File: config.mk
export PLATFORM = ihp-sg13g2
export DESIGN_NAME = iiitb_vm_ctrl
export DESIGN_NICKNAME = d
export VERILOG_FILES = /design/src/rtl/iiitb_vm_pkg.sv /design/src/rtl/iiitb_vm_timeout.sv /design/src/rtl/iiitb_vm_ctrl.sv
export SDC_FILE = /design/constraint.sdc
export NUM_CORES = 1
export LEC_CHECK = 0
export BUFFER_PORTS_ARGS = -buffer_cell sg13g2_buf_2
export CAP_MARGIN = 20
export CORE_UTILIZATION = 59
export DETAILED_ROUTE_END_ITERATION = 10
export GPL_TIMING_DRIVEN = 0
export PLACE_DENSITY = 0.81
export SKIP_LAST_GASP = 1
export SLEW_MARGIN = 20
export SYNTH_ARGS = -nofsm -noshare
export SYNTH_HDL_FRONTEND = slang
export SYNTH_SLANG_ARGS = --single-unit
File: constraint.sdc
create_clock -name clk -period 1.8 [get_ports clk]
set_input_delay 0 -clock clk [delete_from_list [all_inputs] [get_ports clk]]
set_output_delay 0 -clock clk [all_outputs]
set_load 0.005 [all_outputs]
File: src/rtl/iiitb_vm_pkg.sv
// Shared codes, denominations and state encoding for the vending controller.
package iiitb_vm_pkg;

  localparam logic [1:0] COIN_NONE = 2'd0;
  localparam logic [1:0] COIN_5    = 2'd1;
  localparam logic [1:0] COIN_10   = 2'd2;
  localparam logic [1:0] COIN_BAD  = 2'd3;

  localparam logic [1:0] ITEM_A = 2'd1;
  localparam logic [1:0] ITEM_B = 2'd2;

  localparam int unsigned DENOM_5  = 5;
  localparam int unsigned DENOM_10 = 10;

  typedef enum logic [1:0] {
    StIdle,
    StCollect,
    StVend,
    StChange
  } state_e;

endpackage

File: src/rtl/iiitb_vm_timeout.sv
// Idle-cycle counter; expired flags the TIMEOUT-th consecutive enabled cycle.
module iiitb_vm_timeout #(
  parameter int unsigned TIMEOUT = 100
) (
  input  logic clk,
  input  logic rst,
  input  logic en,
  input  logic clr,
  output logic expired
);

  localparam int unsigned CW = $clog2(TIMEOUT + 1);

  logic [CW-1:0] r_cnt;

  always_ff @(posedge clk) begin
    if (rst || clr) begin
      r_cnt <= '0;
    end else if (en) begin
      r_cnt <= r_cnt + CW'(1);
    end
  end

  assign expired = en && (r_cnt == CW'(TIMEOUT - 1));

endmodule

File: src/rtl/iiitb_vm_ctrl.sv
// Purchase sequencer: coin collection, priced selection, dispense handshake and
// coin-by-coin change return.
module iiitb_vm_ctrl
  import iiitb_vm_pkg::*;
#(
  parameter int unsigned PRICE_A  = 15,
  parameter int unsigned PRICE_B  = 20,
  parameter int unsigned TIMEOUT  = 100,
  parameter int unsigned CREDIT_W = 6
) (
  input  logic                clk,
  input  logic                rst,
  input  logic [1:0]          in,
  input  logic [1:0]          sel,
  input  logic                sel_valid,
  input  logic                cancel,
  input  logic                disp_ready,
  output logic                disp_valid,
  output logic [1:0]          disp_item,
  input  logic                chg_ready,
  output logic                chg_valid,
  output logic [1:0]          chg_coin,
  output logic [CREDIT_W-1:0] credit,
  output logic                reject,
  output logic                busy
);

  localparam int unsigned CMAX = ((2 ** CREDIT_W - 1) / 5) * 5;
  localparam int unsigned SW   = CREDIT_W + 1;

  state_e                r_state, w_state_d;
  logic [CREDIT_W-1:0]   r_credit, w_credit_d;
  logic [1:0]            r_disp_item, w_disp_item_d;
  logic                  r_reject, w_reject_d;

  logic [CREDIT_W-1:0]   w_coin_val, w_price, w_chg_val;
  logic                  w_coin_present, w_coin_good, w_coin_fits, w_sel_ok;
  logic                  w_to_en, w_to_clr, w_to_expired;

  always_comb begin
    w_coin_val = '0;
    if (in == COIN_5)  w_coin_val = CREDIT_W'(DENOM_5);
    if (in == COIN_10) w_coin_val = CREDIT_W'(DENOM_10);
  end

  assign w_coin_present = (in != COIN_NONE);
  assign w_coin_good    = (in == COIN_5) || (in == COIN_10);
  assign w_coin_fits    = ({1'b0, r_credit} + {1'b0, w_coin_val}) <= SW'(CMAX);
  assign w_price        = (sel == ITEM_A) ? CREDIT_W'(PRICE_A) : CREDIT_W'(PRICE_B);
  assign w_sel_ok       = sel_valid && ((sel == ITEM_A) || (sel == ITEM_B)) &&
                          (r_credit >= w_price);
  // Largest coin that never overdraws credit (credit is always a multiple of 5).
  assign w_chg_val      = (r_credit >= CREDIT_W'(DENOM_10)) ? CREDIT_W'(DENOM_10)
                                                             : CREDIT_W'(DENOM_5);

  assign w_to_en  = (r_state == StCollect) && !w_coin_present && !sel_valid && !cancel;
  assign w_to_clr = !w_to_en;

  iiitb_vm_timeout #(
    .TIMEOUT(TIMEOUT)
  ) u_timeout (
    .clk    (clk),
    .rst    (rst),
    .en     (w_to_en),
    .clr    (w_to_clr),
    .expired(w_to_expired)
  );

  always_comb begin
    w_state_d     = r_state;
    w_credit_d    = r_credit;
    w_disp_item_d = r_disp_item;
    w_reject_d    = (in == COIN_BAD);
    unique case (r_state)
      StIdle: begin
        if (w_coin_good) begin
          if (w_coin_fits) begin
            w_credit_d = r_credit + w_coin_val;
            w_state_d  = StCollect;
          end else begin
            w_reject_d = 1'b1;
          end
        end
      end
      StCollect: begin
        if (cancel) begin
          w_reject_d = w_coin_present;
          w_state_d  = StChange;
        end else if (w_coin_present) begin
          if (w_coin_good && w_coin_fits) begin
            w_credit_d = r_credit + w_coin_val;
          end else begin
            w_reject_d = 1'b1;
          end
        end else if (w_sel_ok) begin
          w_credit_d    = r_credit - w_price;
          w_disp_item_d = sel;
          w_state_d     = StVend;
        end else if (w_to_expired) begin
          w_state_d = StChange;
        end
      end
      StVend: begin
        w_reject_d = w_coin_present;
        if (disp_ready) begin
          w_state_d = (r_credit == '0) ? StIdle : StChange;
        end
      end
      StChange: begin
        w_reject_d = w_coin_present;
        if (chg_ready) begin
          w_credit_d = r_credit - w_chg_val;
          if (r_credit == w_chg_val) w_state_d = StIdle;
        end
      end
      default: w_state_d = StIdle;
    endcase
  end

  always_ff @(posedge clk) begin
    if (rst) begin
      r_state     <= StIdle;
      r_credit    <= '0;
      r_disp_item <= COIN_NONE;
      r_reject    <= 1'b0;
    end else begin
      r_state     <= w_state_d;
      r_credit    <= w_credit_d;
      r_disp_item <= w_disp_item_d;
      r_reject    <= w_reject_d;
    end
  end

  assign disp_valid = (r_state == StVend);
  assign disp_item  = r_disp_item;
  assign chg_valid  = (r_state == StChange);
  assign chg_coin   = !chg_valid ? COIN_NONE :
                      (r_credit >= CREDIT_W'(DENOM_10)) ? COIN_10 : COIN_5;
  assign credit     = r_credit;
  assign reject     = r_reject;
  assign busy       = (r_state != StIdle);

endmodule

==> impl_metrics.tcl, run 1 <==
set metrics [dict create \
    core.rowCount 18 \
    power_leakage_nw 91.6 \
    p_clk_share_pct 11.7 \
    setup-tns-final_ps 0 \
    critical_path.n_buffers_inverters 3 \
    core_um2 4830 \
    cp_slowest_stage_delay_ps 210 \
    worst_slew_pin_slew_ps 308 \
    status "finished, final reports clean" \
    wl_metal4_um 452 \
    placedCellCount 290 \
    syn2layout_area_growth_pct 17.9 \
    min-delay-path-class "in2reg" \
    power.share.switching_pct 36.2 \
    ctsRootBufferMaster "buf_4" \
    syn_area_um2 3020 \
    fanout_violations 0 \
    floorplan.initialDensity_pct 62.4 \
    wl_um 6310 \
    grt_max_degree 9 \
    die_y_um 106 \
    nets 310 \
    cp_startpoint "credit[0]" \
    crit_path_end_kind "register" \
    wl_per_cell_um 21.0 \
    die-width_um 106 \
    grt_pass1_vias 1846 \
    yosys.area_share.xor_xnor_pct 3.85 \
    post_synth_main_area_contributors "dfrbpq_1, o21ai_1, a21oi_1" \
    power.density_nw_per_um2 511 \
    pre_antenna_drt_iters 4 \
    clock_tree_from_tritoncts "done" \
    dr_total_vias 1841 \
    worst_path_most_repeated_cell "o21ai_1" \
    initialDrtViolationCount 84 \
    drt_drc_violations_left 0 \
    h-tree-depth 2 \
    p_int_w 0.00116 \
    critical_path.top_delay_family "compound AO/OA/AOI/OAI gates" \
    synth_simple_gate_area_share_pct 30.1 \
    port_buffer_cells 22 \
    clkSinkCount 18 \
    synth_compound_gate_area_share_pct 26.9 \
    numCtsBuffers 5 \
    layout.cells.most_common "o21ai_1" \
    ioPinCount 24 \
    num_tap_cells 0 \
    clk_latency_ps 190 \
    timing.final.crit_period_ps 1700 \
    synthMuxAreaShare_pct 1.81 \
    cp_max_fo 8 \
    floorplan.die_area_um2 11300 \
    worstSetupPathType "reg2reg" \
    avgSynthCellArea_um2 12.7 \
    rr_startpoint "credit[0]" \
    num_antenna_cells 0 \
    clock_skew_ps 8.40 \
    detail-route-antenna-nets 0 \
    final.period_utilization_pct 94.6 \
    hold_viol_final 0 \
    post-synth-top-area-cell "dfrbpq_1" \
    hpwlAfterDp_um 4890 \
    yosysSeqAreaShare_pct 29.2 \
    synthesis.instances 237 \
    headroom_to_the_max_slew_limit_pct 87.7 \
    synth_largest_type_area_fraction_pct 29.2 \
    most_frequent_cells_in_the_layout "o21ai_1, buf_1, buf_2" \
    grt_first_pass_wirelength_um 10700 \
    fin_cells 300 \
    switching_power_w 0.000658 \
    layout-drive-gt1-share_pct 12.7 \
    synth.ff_latch_count 18 \
    synth_comb_area_leader "simple AND/OR/NAND/NOR gates" \
    final_max_slew_viol_count 0 \
    critical_path_arrival_ps 1770 \
    final.hold.worst_slack_ps 33.5 \
    critical-path-slowest-cell "dfrbpq_1" \
    viasPerCell 6.14 \
    place_congestion 0.490 \
    rsz_0062_raised_after_global_routing "yes" \
    crit_chain "buf_8, and2_2, mux2_1, a221oi_1, a221oi_1, o21ai_1, buf_8, buf_2, o21ai_1, o21ai_1" \
    grt_remaining_overflow 0 \
    hp-start "rst" \
    cp_data_required_time_ps 1860 \
    power.share.sequential_pct 36.7 \
    wirelength_metal2_um 3030 \
    yosys.cell_types.count 33 \
    clock_input_transition_at_the_sequential_cells_of_the_worst_setup_and_hold_paths_ps 50 \
    cts-root-to-sink-buffers 2 \
    setup_viol 0 \
    maxCapViolCount 0 \
    max_freq_mhz 588 \
    antenna_found_initial 0 \
    dr_wl_metal3_um 2800 \
    yosys_warnings 1 \
    cp-start-kind "register" \
    pwr-share-comb_pct 51.6 \
    power.ir.vdd_worst_mv 6.35 \
    globalRouteTotalUtil_pct 8.41 \
]
[state kept, by name, summed over array words and instances, names as in the netlist]
name / count
disp_item: 2
credit: 6
u_timeout.r_cnt: 7
r_state: 2
reject: 1
[path summary, 6_finish.rpt]
kind	end	slack, ps	depth (start not counted)
max	credit[4]	100	10
min	credit[0]	30	3
max reg2reg	credit[4]	100	10
min reg2reg	u_timeout.r_cnt[0]	290	1
[power groups by stage]
| stage | Clock, W | Combinational, W | Sequential (W) |
|---|---|---|---|
| finish | 0.000212 | 0.000937 | 0.000667 |
| global route | 0.000229 | 0.00103 | 0.000674 |
| CTS | 0.000214 | 0.000921 | 0.000669 |
| detailed placement | 0 | 0.000907 | 0.000676 |
| global placement | 0 | 0.000863 | 0.000673 |
| floorplan | 0 | 0.000663 | 0.000669 |
[through the flow]
step,cell area (um2),setup WS (ps),util [%],power (W)
after floorplan,3140,375,-,0.00133
after global placement,3340,195,69.1,0.00154
after detailed placement,3440,-30.0,71.2,0.00158
after CTS,3550,19.0,73.4,0.00180
after global routing,3560,-9.78,73.6,0.00193
final,3560,97.9,73.6,0.00182
[cell families (layout without fill, tap and decap cells)]
| logic type | after synthesis | in the layout |
|---|---|---|
| compound gates | 80 | 80 |
| simple gates | 101 | 101 |
| buf+inv | 26 | 72 |
| xor+xnor | 8 | 8 |
| other cells | 1 | 18 |
| mux | 3 | 3 |
| flops | 18 | 18 |
[cell usage after synthesis]
cell type and n:
o21ai_1 28, a21oi_1 23, nor2_1 19, dfrbpq_1 18
nand2_1 17, a22oi_1 15, nand2b_1 13, nor2b_1 12
buf_1 11, a21o_1 10, inv_1 9, and2_1 8
nand3_1 6, nor3_1 6, nand3b_1 5, xnor2_1 5
a221oi_1 4, or2_1 4, buf_8 3, mux2_1 3
xor2_1 3, buf_4 2, nand4_1 2, nor2b_2 2
and2_2 1, and3_1 1, and4_1 1, buf_2 1
nand2b_2 1, nor4_1 1, or3_1 1, or4_1 1
tiehi 1
[cell type report]
type	count	area (um2)
Multi-Input combinational cell	192	1890
Sequential cell	18	882
Clock buffer	5	72.6
Inverter	9	49.0
Tie cell	18	131
Buffer	17	189
Fill cell	267	1280
Timing Repair Buffer	39	334
Clock inverter	2	10.9
[what timing repair did]
item                       CTS  global route
gates resized for setup      0             1
hold buffers                 1             0
setup endpoints to repair    1             5
pin swaps                    1             2
hold endpoints to repair     1             0
setup buffers                1             1
[routing by layer]
layer | vias to the layer above | global-route usage [%] | share of wire [%]
Metal1 | 949 | - | -
Metal3 | 84 | 13.4 | 44
Metal4 | 11 | 0.738 | 7.2
Metal2 | 797 | 20.4 | 48
Metal5 | - | 0 | 0.52
[worst register-to-register path, stage by stage (launching register included)]
cell and delay (ps):
dfrbpq_1 210, buf_8 90, and2_2 140, mux2_1 170, a221oi_1 190, a221oi_1 170, o21ai_1 190, buf_8 120
buf_2 120, o21ai_1 90, o21ai_1 90
(Power assumes the default switching activity.)
==> run 2, diff against run 1 <==
RECOVER_POWER = 50   (was not set)
==> impl_metrics.tcl, run 2 (same netlist as run 1, synthesis figures left out) <==
set metrics [dict create \
    status "finished, final reports clean" \
    viasPerCell 6.13 \
    clock_input_transition_at_the_sequential_cells_of_the_worst_setup_and_hold_paths_ps 50 \
    p_int_w 0.00115 \
    cp_max_fo 8 \
    floorplan.die_area_um2 11300 \
    power.share.sequential_pct 37.1 \
    power.density_nw_per_um2 509 \
    detail-route-antenna-nets 0 \
    endpoint "credit[4]" \
    switching_power_w 0.000654 \
    grt_first_pass_wirelength_um 10700 \
    rr_startpoint "credit[0]" \
    drt_drc_violations_left 0 \
    numCtsBuffers 5 \
    grt_remaining_overflow 0 \
    wl_per_cell_um 21.0 \
    maxCapViolCount 0 \
    power_leakage_nw 90.9 \
    grt.busiest_layer "Metal2" \
    core.rowCount 18 \
    final.period_utilization_pct 94.8 \
    cts-root-to-sink-buffers 2 \
    dr_total_vias 1839 \
    timing.final.crit_period_ps 1710 \
    num_tap_cells 0 \
    cp-start-kind "register" \
    placed_cell_area_um2 3440 \
    die_y_um 106 \
    final_cell_area_um2 3540 \
    clk_latency_ps 190 \
    power.ir.vdd_worst_mv 3.01 \
    antenna_found_initial 0 \
    wl_um 6290 \
    floorplan.initialDensity_pct 62.4 \
    grt_max_degree 9 \
    final.hold.worst_slack_ps 41.3 \
    filler_cell_count 273 \
    max_freq_mhz 586 \
    place_congestion 0.490 \
    min-delay-path-class "in2reg" \
    worst_slew_pin_slew_ps 314 \
    initialDrtViolationCount 108 \
    power.share.switching_pct 36.3 \
    largest_register_ffs 7 \
    worstRegToRegCells 10 \
    rsz_0062_raised_after_global_routing "yes" \
    placedCellCount 290 \
    critical_path_arrival_ps 1770 \
    endpoint_of_the_worst_slack_reg_to_reg_timing_path "credit[4]" \
    setup_viol 0 \
    pwr-share-comb_pct 51.3 \
    num_antenna_cells 0 \
    headroom_to_the_max_slew_limit_pct 87.5 \
    layout.core_utilization_pct 73.2 \
    layout.cells.most_common "buf_1" \
    most_frequent_cells_in_the_layout "buf_1, o21ai_1, a21oi_1" \
    syn2layout_area_growth_pct 17.3 \
    pre_cts_slack_ps -30.0 \
    fanout_violations 0 \
    core_um2 4830 \
    ctsRootBufferMaster "buf_4" \
    setup.reg_to_reg.worst_slack_ps 90 \
    ioPinCount 24 \
    hpwlAfterDp_um 4890 \
    final_max_slew_viol_count 0 \
    use_metal2_pct 20.4 \
    clkSinkCount 18 \
    crit_path_end_kind "register" \
    clock_skew_ps 8.74 \
    clock_tree_from_tritoncts "done" \
    p_clk_share_pct 11.7 \
    use_metal4_pct 0.738 \
    h-tree-depth 2 \
    port_buffer_cells 22 \
    fin_cells 300 \
    globalRouteTotalUtil_pct 8.41 \
    grt_pass1_vias 1846 \
    worstSetupPathType "reg2reg" \
    cp_data_required_time_ps 1860 \
    die-width_um 106 \
    hold_path_depth 3 \
    cp_startpoint "credit[0]" \
    nets 310 \
    pre_antenna_drt_iters 4 \
    final_critical_path_setup_slack_ps 92.7 \
    layout-drive-gt1-share_pct 8.67 \
    hold_viol_final 0 \
    registers.top_by_ff_count "u_timeout.r_cnt" \
    metal3_usage_in_global_routing_pct 13.4 \
]
run 2: cell types whose count changed in the layout (fill, tap and decap cells not counted):
cell	previous run	this run
buf_1	26	37
buf_2	24	13
dlygate4sd2_1	0	1
buf_4	7	6
run 2: cell type report:
class	instances	area [um2]	share of cell area (%)
sequential	18	882	24.9
timing repair buffer	39	314	8.88
clock buffer	5	72.6	2.05
multi-input combinational	192	1890	53.4
clock inverter	2	10.9	0.308
buffer	17	189	5.34
inverter	9	49.0	1.39
tie	18	131	3.69
run 2: per-layer routing:
metal	share of wire, %	wire length, um
Metal2	48	3050
Metal4	6.5	411
Metal5	0.95	60
Metal3	44	2770
run 2: power by group through the flow:
| stage | logic [W] | clock network [W] | registers, W |
|---|---|---|---|
| CTS | 0.000921 | 0.000214 | 0.000669 |
| global placement | 0.000863 | 0 | 0.000673 |
| floorplan | 0.000663 | 0 | 0.000669 |
| finish | 0.000923 | 0.000210 | 0.000667 |
| global route | 0.00102 | 0.000229 | 0.000674 |
| detailed placement | 0.000907 | 0 | 0.000676 |
run 2: worst max-delay path, stage by stage (launching register included):
cell and delay (ps):
dfrbpq_1 210, buf_8 90, and2_2 140, mux2_1 170
a221oi_1 190, a221oi_1 170, o21ai_1 190, buf_8 120
buf_2 120, o21ai_1 90, o21ai_1 90
run 2: how the worst min path moves through the flow:
stage | from | end | slack, ps
finish | rst | credit[0] | 40
global route | rst | credit[0] | 50
CTS | rst | credit[0] | 40
detailed placement | sel[1] | disp_item[0] | 180
global placement | sel[1] | disp_item[0] | 170
floorplan | sel[1] | disp_item[0] | 70
run 2: metrics by stage:
| step | setup TNS, ps | total power [W] |
|---|---|---|
| floorplan | 0 | 0.00133 |
| CTS | 0 | 0.00180 |
| detailed placement | -90.1 | 0.00158 |
| global placement | 0 | 0.00154 |
| finish | 0 | 0.00180 |
| global route | -14.5 | 0.00192 |
run 2: what timing repair did:
action	in CTS	in global routing
pin swaps	1	2
setup endpoints to repair	1	5
hold endpoints to repair	1	0
setup buffers	1	1
hold buffers	1	0
gates resized for setup	0	1
==> run 3, diff against run 2 <==
CORE_UTILIZATION = 64   (was 59)
PLACE_DENSITY = 0.87   (was 0.81)
clock period = 2.2 ns   (was 1.8 ns; I/O delays follow)
==> impl_metrics.tcl, run 3 (same netlist as run 1, synthesis figures left out) <==
set metrics [dict create \
    clock_tree_from_tritoncts "done" \
    num_tap_cells 0 \
    hold_viol_final 0 \
    globalRouteTotalUtil_pct 8.76 \
    place_congestion 0.480 \
    grt_max_degree 9 \
    clkSinkCount 18 \
    numCtsBuffers 5 \
    num_antenna_cells 0 \
    worstRegToRegCells 10 \
    nets 308 \
    final_max_slew_viol_count 0 \
    grt_first_pass_wirelength_um 10700 \
    crit_path_end_kind "register" \
    floorplan.die_area_um2 10700 \
    port_buffer_cells 22 \
    rr_startpoint "credit[1]" \
    largest_register_ffs 7 \
    drt_drc_violations_left 0 \
    setup-tns-final_ps 0 \
    min-delay-path-class "in2reg" \
    most_frequent_cells_in_the_layout "buf_1, o21ai_1, a21oi_1" \
    holdPathEnd "r_state[0]" \
    ctsRootBufferMaster "buf_2" \
    hold_path_depth 4 \
    initialDrtViolationCount 211 \
    layout.cells.most_common "buf_1" \
    grt_pass1_vias 1755 \
    critical_path_arrival_ps 1950 \
    filler_cell_count 218 \
    power.density_nw_per_um2 410 \
    syn2layout_area_growth_pct 15.8 \
    ioPinCount 24 \
    max_freq_mhz 532 \
    layout-drive-gt1-share_pct 8.72 \
    register_area_um2 882 \
    wl_um 6460 \
    final.period_utilization_pct 85.4 \
    worstSetupPathType "reg2reg" \
    timing.final.crit_period_ps 1880 \
    cp_data_required_time_ps 2270 \
    hp-start "rst" \
    floorplan.initialDensity_pct 68.8 \
    status "finished, final reports clean" \
    endpoint_of_the_worst_slack_reg_to_reg_timing_path "credit[2]" \
    viasPerCell 6.37 \
    hpwlAfterDp_um 5090 \
    die_y_um 104 \
    h-tree-depth 2 \
    rsz_0062_raised_after_global_routing "no" \
    detail-route-antenna-nets 0 \
    worst_slew_pin_slew_ps 286 \
    pre_antenna_drt_iters 4 \
    wirelength_metal2_um 3250 \
    cp_max_fo 8 \
    setup_viol 0 \
    maxCapViolCount 0 \
    dr_wl_metal3_um 2650 \
    cp-start-kind "register" \
    clk_latency_ps 210 \
    wl_metal4_um 528 \
    power.ir.vdd_worst_mv 3.54 \
    post_cts_setup_buffers 0 \
    registers.top_by_ff_count "u_timeout.r_cnt" \
    clock_input_transition_at_the_sequential_cells_of_the_worst_setup_and_hold_paths_ps 80 \
    core_um2 4380 \
    die-width_um 104 \
    core.rowCount 17 \
    setup.reg_to_reg.worst_slack_ps 320 \
    post_cts.resized_instances 0 \
    dr_total_vias 1899 \
    wl_per_cell_um 21.7 \
    cts-root-to-sink-buffers 2 \
    fanout_violations 0 \
    antenna_found_initial 0 \
    power_leakage_nw 69.4 \
    headroom_to_the_max_slew_limit_pct 88.6 \
    grt_remaining_overflow 0 \
    clock_skew_ps 21.7 \
    layout.core_utilization_pct 79.7 \
    multi_input_comb_area_um2 1890 \
]
run 3: metrics by stage:
step / instance area, um2 / setup WS (ps) / total power (W) / hold slack [ps] / std cells
2_1_floorplan: 3140 / 775 / 0.00109 / 71.5 / 254
3_3_place_gp: 3340 / 585 / 0.00125 / 179 / 276
3_5_place_dp: 3440 / 376 / 0.00130 / 179 / 290
4_1_cts: 3510 / 370 / 0.00143 / 84.5 / 298
5_1_grt: 3490 / 196 / 0.00151 / 78.6 / 298
6_report: 3490 / 322 / 0.00143 / 95.4 / 298
run 3: critical path, stage by stage, from the launching register on:
cell	delay [ps]
dfrbpq_1	250
buf_1	120
buf_1	190
and2_1	140
a21o_1	150
a221oi_1	130
o21ai_1	260
buf_8	140
buf_1	170
o21ai_1	110
a21oi_1	80
run 3: area by class of cell:
cell class                 count  area share [%]
sequential                    18            25.2
multi-input combinational    192            54.1
tie                           18            3.74
clock buffer                   5            1.30
timing repair buffer          37            8.52
buffer                        17            5.40
clock inverter                 2           0.312
inverter                       9            1.40
run 3: metal layers:
metal	up-vias	share of wire (%)	global-route usage, %
Metal5	-	0.65	0
Metal2	842	50	24.0
Metal3	109	41	12.3
Metal1	943	-	-
Metal4	5	8.2	0.364
run 3: how the worst max path moves through the flow:
stage                         start         to  slack [ps]  cells after the start
final                     credit[1]  credit[2]         320                     10
after global routing      credit[1]  credit[2]         200                     10
after CTS                 credit[0]  credit[2]         370                     10
after detailed placement  credit[0]  credit[4]         380                     10
after global placement    credit[0]  credit[2]         590                      9
after floorplan           credit[0]  credit[4]         770                      9
run 3: power breakdown:
group	switching (W)	internal (W)	total (W)
combinational	0.000432	0.000326	0.000758
sequential	0.0000282	0.000516	0.000544
clock	0.0000816	0.0000481	0.000130
total	0.000542	0.000890	0.00143
run 3: what timing repair did:
action | CTS | global route
endpoints found under the setup margin | 0 | 0
endpoints found under the hold margin | 1 | 0
hold buffers | 1 | 0
